--- src/rtl/ifmap_row_loader.sv ---
// Streams IFMap rows from SRAM into the PE circular buffer, tagging each word with row-framing flags.
// Optional zero padding around each row is built when IFMAP_ROW_LOADER_PAD_EN is defined.
module ifmap_row_loader #(
    parameter int DATA_WIDTH = 10,
    parameter int ADDR_WIDTH = 10,
    parameter int LEN_WIDTH  = 5,
    parameter int ROWS_WIDTH = 5,
    parameter int PAD_WIDTH  = 2
) (
    input  logic                  clk,
    input  logic                  rst,
    input  logic                  start,
    input  logic [ADDR_WIDTH-1:0] base_addr,
    input  logic [ADDR_WIDTH-1:0] row_stride,
    input  logic [LEN_WIDTH-1:0]  row_len,
    input  logic [ROWS_WIDTH-1:0] num_rows,
    input  logic [PAD_WIDTH-1:0]  pad_size,
    output logic                  mem_ren,
    output logic [ADDR_WIDTH-1:0] mem_addr,
    input  logic [DATA_WIDTH-1:0] mem_rdata,
    input  logic                  buf_ready,
    output logic                  buf_wen,
    output logic [DATA_WIDTH+1:0] buf_din,
    output logic                  pe_start,
    output logic                  busy,
    output logic                  done
);

    typedef enum logic [2:0] {IDLE, PAD_PRE, READ, PAD_POST, FINISH} state_t;

    state_t                state;
    logic [ADDR_WIDTH-1:0] row_base;
    logic [ADDR_WIDTH-1:0] stride_q;
    logic [LEN_WIDTH-1:0]  len_q;
    logic [ROWS_WIDTH-1:0] rows_q;
    logic [LEN_WIDTH-1:0]  rd_cnt;
    logic [LEN_WIDTH-1:0]  wr_cnt;
    logic [ROWS_WIDTH-1:0] row_idx;
    logic                  pend;
    logic                  skid_valid;
    logic [DATA_WIDTH-1:0] skid_data;
    logic                  pad_on;
    logic                  wr_last;
    logic                  row_last;
    logic [1:0]            flags;
    logic [DATA_WIDTH-1:0] wdata;

`ifdef IFMAP_ROW_LOADER_PAD_EN
    logic [PAD_WIDTH-1:0]  pad_q;
    logic [PAD_WIDTH-1:0]  pad_cnt;
    logic                  pad_last;
    assign pad_on   = (pad_q != '0);
    assign pad_last = (pad_cnt == pad_q - 1'b1);
`else
    logic unused_pad;
    assign pad_on     = 1'b0;
    assign unused_pad = ^pad_size;
`endif

    assign wr_last  = (wr_cnt == len_q - 1'b1);
    assign row_last = (row_idx == rows_q - 1'b1);
    assign busy     = (state != IDLE);

    // Writes come from the skid register when it holds data, else straight from the SRAM read port.
    always_comb begin
        mem_ren  = 1'b0;
        mem_addr = '0;
        buf_wen  = 1'b0;
        flags    = 2'b00;
        wdata    = '0;
        case (state)
            READ: begin
                mem_ren = buf_ready && !skid_valid && (rd_cnt != len_q);
                if (mem_ren) mem_addr = row_base + ADDR_WIDTH'(rd_cnt);
                buf_wen = (skid_valid || pend) && buf_ready;
                wdata   = skid_valid ? skid_data : mem_rdata;
                flags   = {!pad_on && (wr_cnt == '0), !pad_on && wr_last};
            end
`ifdef IFMAP_ROW_LOADER_PAD_EN
            PAD_PRE: begin
                buf_wen = buf_ready;
                flags   = {pad_cnt == '0, 1'b0};
            end
            PAD_POST: begin
                buf_wen = buf_ready;
                flags   = {1'b0, pad_last};
            end
`endif
            default: ;
        endcase
        buf_din = buf_wen ? {flags, wdata} : '0;
    end

    always_ff @(posedge clk) begin
        if (rst) begin
            state      <= IDLE;
            row_base   <= '0;
            stride_q   <= '0;
            len_q      <= '0;
            rows_q     <= '0;
            rd_cnt     <= '0;
            wr_cnt     <= '0;
            row_idx    <= '0;
            pend       <= 1'b0;
            skid_valid <= 1'b0;
            skid_data  <= '0;
            pe_start   <= 1'b0;
            done       <= 1'b0;
`ifdef IFMAP_ROW_LOADER_PAD_EN
            pad_q      <= '0;
            pad_cnt    <= '0;
`endif
        end else begin
            pend     <= 1'b0;
            pe_start <= 1'b0;
            done     <= 1'b0;
            case (state)
                IDLE: begin
                    if (start) begin
                        row_base <= base_addr;
                        stride_q <= row_stride;
                        len_q    <= row_len;
                        rows_q   <= num_rows;
                        rd_cnt   <= '0;
                        wr_cnt   <= '0;
                        row_idx  <= '0;
`ifdef IFMAP_ROW_LOADER_PAD_EN
                        pad_q    <= pad_size;
                        pad_cnt  <= '0;
`endif
                        if (row_len == '0 || num_rows == '0) begin
                            state <= FINISH;
                            done  <= 1'b1;
`ifdef IFMAP_ROW_LOADER_PAD_EN
                        end else if (pad_size != '0) begin
                            state <= PAD_PRE;
`endif
                        end else begin
                            state <= READ;
                        end
                    end
                end
                READ: begin
                    pend <= mem_ren;
                    if (mem_ren) rd_cnt <= rd_cnt + 1'b1;
                    if (buf_wen) begin
                        skid_valid <= 1'b0;
                        wr_cnt     <= wr_cnt + 1'b1;
                        if (wr_last) begin
                            if (pad_on) begin
                                state <= PAD_POST;
                            end else begin
                                pe_start <= (row_idx == '0);
                                if (row_last) begin
                                    state <= FINISH;
                                    done  <= 1'b1;
                                end else begin
                                    row_idx  <= row_idx + 1'b1;
                                    row_base <= row_base + stride_q;
                                    rd_cnt   <= '0;
                                    wr_cnt   <= '0;
                                end
                            end
                        end
                    end else if (pend) begin
                        skid_valid <= 1'b1;
                        skid_data  <= mem_rdata;
                    end
                end
`ifdef IFMAP_ROW_LOADER_PAD_EN
                PAD_PRE: begin
                    if (buf_ready) begin
                        if (pad_last) begin
                            pad_cnt <= '0;
                            state   <= READ;
                        end else begin
                            pad_cnt <= pad_cnt + 1'b1;
                        end
                    end
                end
                PAD_POST: begin
                    if (buf_ready) begin
                        if (pad_last) begin
                            pad_cnt  <= '0;
                            pe_start <= (row_idx == '0);
                            if (row_last) begin
                                state <= FINISH;
                                done  <= 1'b1;
                            end else begin
                                row_idx  <= row_idx + 1'b1;
                                row_base <= row_base + stride_q;
                                rd_cnt   <= '0;
                                wr_cnt   <= '0;
                                state    <= PAD_PRE;
                            end
                        end else begin
                            pad_cnt <= pad_cnt + 1'b1;
                        end
                    end
                end
`endif
                FINISH:  state <= IDLE;
                default: state <= IDLE;
            endcase
        end
    end

endmodule

--- config.mk ---
export PLATFORM = ihp-sg13g2
export DESIGN_NAME = ifmap_row_loader
export DESIGN_NICKNAME = d
export VERILOG_FILES = /design/src/rtl/ifmap_row_loader.sv
export SDC_FILE = /design/constraint.sdc
export NUM_CORES = 1
export LEC_CHECK = 0
export ABC_CLOCK_PERIOD_IN_PS = 2200
export BUFFER_PORTS_ARGS = -buffer_cell sg13g2_buf_4
export CAP_MARGIN = 20
export CORE_MARGIN = 24
export CORE_UTILIZATION = 35
export DETAILED_ROUTE_END_ITERATION = 10
export PLACE_DENSITY_LB_ADDON = 0.12
export SLEW_MARGIN = 20
export SYNTH_ARGS = -nofsm -noshare
export SYNTH_HDL_FRONTEND = slang
export SYNTH_SLANG_ARGS = --single-unit
--- constraint.sdc ---
create_clock -name clk -period 2.2 [get_ports clk]
set_input_delay 0.33 -clock clk [delete_from_list [all_inputs] [get_ports clk]]
set_output_delay 0.33 -clock clk [all_outputs]
set_load 0.05 [all_outputs]
## Yosys cells after proc, flatten, opt, wreduce, memory -nomap -nowiden

Cells that the tools add are included.
W data, S select, Z words.

- Reduce and logical (&&, ||, !) cells: 23
- Equal/unequal tests: 9
- Bitwise operators: 3
- Mux-type cells: 41
- $add $sub $neg: 7

Operators by type and width:

| cell | number |
|---|---|
| $mux W10 | 8 |
| $mux W5 | 11 |
| $pmux W5 S2 | 3 |
| $logic_not A5 Y1 | 4 |
| $pmux W10 S2 | 1 |
| $add A5 B1 Y5 const B | 3 |
| $mux W3 | 5 |
| $mux W12 | 1 |
| $add A10 B10 Y10 | 1 |
| $add A10 B5 Y10 | 1 |
| $eq A5 B5 Y1 | 2 |
| $ne A2 B2 Y1 const B | 5 |
| $sub A5 B1 Y5 const B | 2 |
| $mux W1 | 9 |
| $pmux W3 S2 | 1 |
| $reduce_and A2 Y1 | 3 |
| $reduce_and A3 Y1 | 2 |
| $ne A5 B5 Y1 | 1 |
| $reduce_and A5 Y1 | 1 |
| $reduce_and A4 Y1 | 1 |
| $reduce_bool A2 Y1 | 2 |
| $reduce_or A4 Y1 | 1 |
| $eq A3 B2 Y1 const B | 1 |
| $logic_and A1 B1 Y1 | 3 |
| 8 further kinds | 11 |

- Logic and storage cells: 96
- Bits of input ports: 46
- Register bits: 62
- Output and inout bits: 27

## Logic depth before layout (Yosys ltp)

Gate-level depths: netlist (run 1).

- Depth in word-level cells: 9
- Gate-level depth with buffers: 11
- Depth with buffers taken out: 10

## Worst setup path before layout (run 1)

No wires, ideal clock.

- Kind: register to output
- From: register rd_cnt[1]
- To: output mem_addr[9]
- Arrival: 1.430 ns
- Setup slack: 0.440 ns
- Cell stages (with the launch flop): 10
- Cell sequence: dfrbpq_1 -> buf_1 -> a22oi_1 -> nor3_1 -> a21o_1 -> o21ai_1 -> a21oi_1 -> nand4_1 -> xor2_1 -> nor2_1

- Longest elaborated chain between the ends: 4

RTL lines:

| what | line | RTL |
|---|---|---|
| start, declared | 36 | `logic [LEN_WIDTH-1:0] rd_cnt;` |
| start signal, assigned | 145 | `if (mem_ren) rd_cnt <= rd_cnt + 1'b1;` |
| parallel branches: the longest is 2 deep, another holds $add A10 B5 Y10 | - |  |
| $mux W10 * | 74 | `if (mem_ren) mem_addr = row_base + ADDR_WIDTH'(rd_cnt);` |
| $mux W10 * | 71 | `case (state)` |
| end, declared | 19 | `output logic [ADDR_WIDTH-1:0] mem_addr,` |

Mark *: on every way between the ends.

## Final worst setup path (run 1)

Same ends and word-level chain as after synthesis.

==> impl_metrics.py, run 1 <==
metrics = {
    "placement": {
        "placed_cell_area_um2": 8570,
        "hpwl_um": 12400,
        "io_buffers": 70,
        "gp_congestion": 0.487,
        "place_ws_ps": 379,
    },
    "sta": {
        "finalMaxSlewViolations": 0,
        "max_freq_mhz": 495,
        "drv_fanout": 1,
        "slew_headroom_pct": 83.7,
        "rsz0062_at_grt": "false",
        "tightestPinTransition_ps": 408,
        "post-route-period-util_pct": 91.9,
        "finalSetupTns_ps": 0,
        "finalSetupViolations": 0,
        "worst_slack_ps": 179,
        "fin_skew_ps": 4.97,
        "fin_crit_ps": 2020,
        "finalHoldViolCount": 0,
    },
    "power": {
        "clkPwrFrac_pct": 43.4,
        "power_mw": 3.44,
        "switching_share_pct": 18.5,
        "p_seq_share_pct": 47.1,
        "leakage_nw": 728,
        "combPwrFrac_pct": 9.5,
        "vdd_drop_max_v": 0.00525,
        "intPower_mw": 2.81,
        "pwr_density_cell_nw_per_um2": 369,
        "p_sw_mw": 0.637,
    },
    "die": {
        "ios": 73,
        "initial_core_util_pct": 36.2,
        "die_w_um": 193,
        "die_h_um": 193,
        "row_count": 37,
        "fp.coreArea_um2": 20200,
        "tap_cells": 0,
        "dieArea_um2": 37100,
    },
    "clock_network": {
        "cts_setup_buffers": 0,
        "clk_latency_ps": 290,
        "cts_root_buf": "buf_8",
        "cts_tree": "built",
        "h-tree-depth": 4,
        "clock_sinks": 61,
        "clock_path_buffers": 2,
        "clkTransAtPathRegs_ps": 30,
        "cts_buffers": 17,
    },
    "detailed_routing": {
        "first_pass_iters": 4,
        "drc": 0,
        "drt_wl_total_um": 15200,
        "routed_via_density": 5.40,
        "drtIter0Drc": 98,
        "ant_nets": 0,
        "dr_total_vias": 3567,
        "wl_per_cell_um": 23.0,
    },
    "status": {
        "status": "finished, violations left",
        "violations": "max-fanout violations",
    },
    "critical_path": {
        "slowest_delay_ps": 280,
        "end_kind": "output pin",
        "crit_type": "register to output pin",
        "start_kind": "register",
        "arrival_ps": 1690,
        "path_max_fanout": 8,
        "slowest_stage": "dfrbpq_1",
        "crit_required_ps": 1870,
        "path_cells": "a22oi_1 -> nor3_1 -> a21o_1 -> o21ai_1 -> a21oi_2 -> nand4_1 -> xor2_1 -> nor2_1 -> buf_4",
    },
    "logic_synthesis": {
        "synth_comb_area_leader": "simple AND/OR/NAND/NOR gates",
        "avgSynthCellArea_um2": 14.0,
        "synth_compound_area_share_pct": 13.3,
        "synth-xor-area-share_pct": 10.1,
        "synth_top_area_share_pct": 40.9,
        "synthMuxAreaShare_pct": 0.993,
        "synth-seq-cells": 61,
        "netlist_top_cells_count": "nand2_1 (100), a21oi_1 (63), dfrbpq_1 (61)",
        "yosys_warnings": 1,
        "syn_area_um2": 7310,
        "synth.distinct_cells": 32,
        "synth-seq-area-share_pct": 40.9,
        "synthCells": 524,
        "synth_ff_type": "dfrbpq_1",
        "yosys-top-cells-area": "dfrbpq_1 (41%), nand2_1 (9.9%), a21oi_1 (7.8%)",
        "synthSimpleGateAreaFrac_pct": 27.8,
        "synth.most_common_cell": "nand2_1",
        "synth_area_leader_cell": "dfrbpq_1",
    },
    "finish": {
        "fin_util_pct": 46.2,
        "layout-drive-gt1-share_pct": 13.8,
        "n_antenna_cell": 0,
        "stdcell_area_um2": 9340,
        "syn_to_final_growth_pct": 27.8,
        "fin_nets": 706,
    },
    "global_routing": {
        "grt_pass1_wl_um": 24200,
        "grt_pass1_vias": 3823,
        "grt_use_total_pct": 5.75,
        "gr-total-overflow": 0,
        "antenna_found_initial": 0,
        "grt_max_degree": 17,
    },
    "min_path": {
        "min_path_type": "input pin to register",
    },
    "job": {
        "cap_violations": 0,
    },
}
-- layout by cell type, fill, tap and decap left out, types with 12 or more instances in the layout --
cell	netlist	final
xnor2_1	30	30
nand2_1	100	100
a21oi_1	63	62
nor2_1	60	60
nor3_1	12	12
buf_16	1	16
inv_1	18	21
tiehi	1	61
buf_1	30	29
o21ai_1	20	20
buf_4	2	70
dfrbpq_1	61	61
and2_1	20	20
xor2_1	21	21
-- power groups by stage --
stage / Sequential [mW] / Combinational (mW) / Clock [mW]
floorplan: 1.61 / 0.251 / 0
global placement: 1.63 / 0.319 / 0
detailed placement: 1.63 / 0.324 / 0
CTS: 1.62 / 0.326 / 1.52
global route: 1.63 / 0.364 / 1.57
finish: 1.62 / 0.326 / 1.50
-- area by class of cell --
| cell class | count | area (µm²) |
|---|---|---|
| timing repair buffer | 99 | 1230 |
| clock inverter | 3 | 16.3 |
| clock buffer | 17 | 749 |
| fill | 1246 | 10900 |
| sequential | 61 | 2990 |
| multi-input combinational | 402 | 3820 |
| tie | 61 | 443 |
| inverter | 18 | 98.0 |
-- worst max-delay path: cells and delay by family (launching register included) --
kind	cells	cell delay, ps
buffers and inverters	1	140
DFF	1	280
AOI/OAI and AO/OA	4	520
xor gates and xnor gates	1	130
and+or+nand+nor	3	330
-- kinds of logic after synthesis --
group | after synthesis
AO/OA/AOI/OAI | 100
XOR/XNOR | 51
buffers and inverters | 60
flip-flops | 61
multiplexers | 4
other | 1
AND/OR/NAND/NOR | 247
-- metal layers --
layer	vias up	track usage [%]	wire [µm]
Metal5	-	0	0
Metal1	1972	-	-
Metal3	36	9.20	6600
Metal4	0	0	132
Metal2	1559	14.4	8480
-- state kept, by name (all words and copies together), names as in the netlist, 5 cells and up --
name       count
len_q          5
rd_cnt         5
row_base      10
row_idx        5
rows_q         5
skid_data     10
stride_q      10
wr_cnt         5
-- per-stage QoR --
stage,cells,hold slack (ps)
after global placement,641,292
final,661,209
after global routing,661,188
after detailed placement,641,295
after CTS,661,190
after floorplan,584,276
-- timing repair --
item,4_1_cts,5_1_grt
resized for setup,0,1
endpoints found under the setup margin,0,2
hold buffers,0,0
-- path summary, 6_finish.rpt --
| check | start | endpoint | slack, ps | depth (start not counted) |
|---|---|---|---|---|
| setup / recovery | rd_cnt[1] | mem_addr[9] | 180 | 9 |
| setup reg to reg | row_base[0] | row_base[6] | 440 | 8 |
| hold reg to reg | skid_data[8] | skid_data[8] | 300 | 2 |
| hold / removal | row_stride[1] | stride_q[1] | 210 | 3 |
Note: power is estimated with default switching activity, not from simulation.
==> inputs of run 2 (changes only) <==
- PLACE_DENSITY: default -> 0.56
- PLACE_DENSITY_LB_ADDON: 0.12 -> default
- RECOVER_POWER: default -> 50
==> run 2 against run 1 <==
The run still ends with max-fanout violations unresolved. Cell area fell by 0.21%. Global-route usage rose by 0.090 points. Critical path type unchanged. Wire length rose by 1.4%. Flip-flop and latch count did not move.
==> impl_metrics.py, run 2 (synthesis results as in run 1) <==
metrics = {
    "finish": {
        "fin_nets": 706,
        "final_cell_mix": "nand2_1 (100), buf_4 (67), a21oi_1 (62), tiehi (61)",
        "seq_area_um2": 2990,
        "final_cell_count_no_fill": 661,
        "final_common_cell": "nand2_1",
        "stdcell_area_um2": 9320,
        "n_antenna_cell": 0,
        "nFillCells": 1249,
        "largestRegisters": "row_base (10), skid_data (10), stride_q (10)",
        "layout-drive-gt1-share_pct": 13.5,
        "multi_input_area_um2": 3820,
        "syn_to_final_growth_pct": 27.5,
    },
    "detailed_routing": {
        "first_pass_iters": 4,
        "dr_total_vias": 3543,
        "drc": 0,
        "wl_per_cell_um": 23.3,
        "ant_nets": 0,
        "routed_via_density": 5.36,
        "drt_wl_total_um": 15400,
        "drtIter0Drc": 148,
    },
    "power": {
        "intPower_mw": 2.80,
        "vdd_drop_max_v": 0.0104,
        "switching_share_pct": 19.0,
        "pwr_density_cell_nw_per_um2": 371,
        "combPwrFrac_pct": 9.3,
        "p_sw_mw": 0.656,
        "leakage_nw": 729,
        "p_seq_share_pct": 46.8,
        "clkPwrFrac_pct": 43.8,
    },
    "die": {
        "die_w_um": 193,
        "row_count": 37,
        "tap_cells": 0,
        "die_h_um": 193,
        "dieArea_um2": 37100,
        "ios": 73,
        "fp.coreArea_um2": 20200,
        "initial_core_util_pct": 36.2,
    },
    "critical_path": {
        "arrival_ps": 1670,
        "start_kind": "register",
        "path_max_fanout": 7,
        "crit_required_ps": 1870,
        "reg2reg_slack_ps": 370,
        "end_kind": "output pin",
        "crit_type": "register to output pin",
    },
    "global_routing": {
        "grt_use_metal4_pct": 0.169,
        "grt_pass1_vias": 3793,
        "antenna_found_initial": 0,
        "grt-busiest-layer": "Metal2",
        "metal3_usage_pct": 9.28,
        "grt_max_degree": 17,
        "grt_util_metal2_pct": 14.5,
        "grt_use_total_pct": 5.84,
        "gr-total-overflow": 0,
        "grt_pass1_wl_um": 24500,
    },
    "sta": {
        "post-route-period-util_pct": 91.1,
        "finalHoldViolCount": 0,
        "drv_fanout": 1,
        "slew_headroom_pct": 81.8,
        "finalSetupTns_ps": 0,
        "tightestPinTransition_ps": 457,
        "finalSetupViolations": 0,
        "rsz0062_at_grt": "false",
        "fin_hold_ws_ps": 210,
        "fin_skew_ps": 5.42,
        "finalMaxSlewViolations": 0,
        "fin_crit_ps": 2000,
        "max_freq_mhz": 499,
    },
    "job": {
        "cap_violations": 0,
    },
    "clock_network": {
        "clock_sinks": 61,
        "cts_hold_buffers": 0,
        "cts_root_buf": "buf_8",
        "cts_tree": "built",
        "h-tree-depth": 4,
        "clk_latency_ps": 290,
        "clock_path_buffers": 2,
        "clkTransAtPathRegs_ps": 30,
        "cts_buffers": 17,
    },
    "status": {
        "status": "finished, violations left",
        "violations": "max-fanout violations",
    },
    "placement": {
        "dpl.cell_count": 641,
        "placed_cell_area_um2": 8570,
        "gp_congestion": 0.486,
        "hpwl_um": 12500,
        "io_buffers": 70,
    },
    "min_path": {
        "min_path_type": "input pin to register",
    },
}
==> run 2: cell count changes in the layout (fill, tap and decap cells not counted) <==
cell,change
buf_1,+3
buf_4,-3
dfrbpq_1,-1
dfrbpq_2,+1
==> run 2: per-stage QoR <==
step           worst slack, ps  util [%]  power [mW]
2_1_floorplan              440         -        1.86
3_3_place_gp               445      42.4        1.95
3_5_place_dp               394      42.4        1.96
4_1_cts                   75.8      46.2        3.49
5_1_grt                   8.79      46.1        3.58
6_report                   195      46.1        3.46
==> run 2: power groups by stage <==
stage	Combinational, mW	Clock (mW)	Sequential (mW)
2_1_floorplan	0.251	0	1.61
6_report	0.323	1.52	1.62
3_5_place_dp	0.326	0	1.63
3_3_place_gp	0.321	0	1.63
4_1_cts	0.328	1.54	1.62
5_1_grt	0.364	1.59	1.63
==> run 2: per-layer routing <==
layer | up-vias | share of wire (%) | wire length (µm)
Metal4 | 0 | 1.7 | 259
Metal5 | - | 0 | 0
Metal1 | 1972 | - | -
Metal3 | 46 | 43 | 6590
Metal2 | 1525 | 56 | 8570
==> run 2: critical path, cell delays in order, from the launching register on <==
cell and delay (ps):
dfrbpq_1 250, a22oi_1 120, nor3_1 100, a21o_1 140, o21ai_1 110, a21oi_2 140
nand4_1 160, xor2_1 130, nor2_1 80, buf_4 140
==> run 2: what timing repair did <==
action,4_1_cts,5_1_grt
setup buffers,0,0
resized for setup,0,2
setup endpoints to repair,0,3
==> run 2: area by class of cell <==
type                       count  share of cell area [%]
multi-input combinational    402                    41.0
sequential                    61                    32.1
inverter                      18                    1.05
clock buffer                  17                    8.04
tie                           61                    4.75
timing repair buffer          99                    12.9
clock inverter                 3                   0.175
==> run 2: final timing paths <==
check / cells after the start / endpoint / from
hold / removal: 3 / stride_q[4] / row_stride[4]
hold reg to reg: 2 / skid_data[6] / skid_data[6]
setup reg to reg: 8 / row_base[6] / row_base[0]
setup / recovery: 9 / mem_addr[9] / row_base[0]
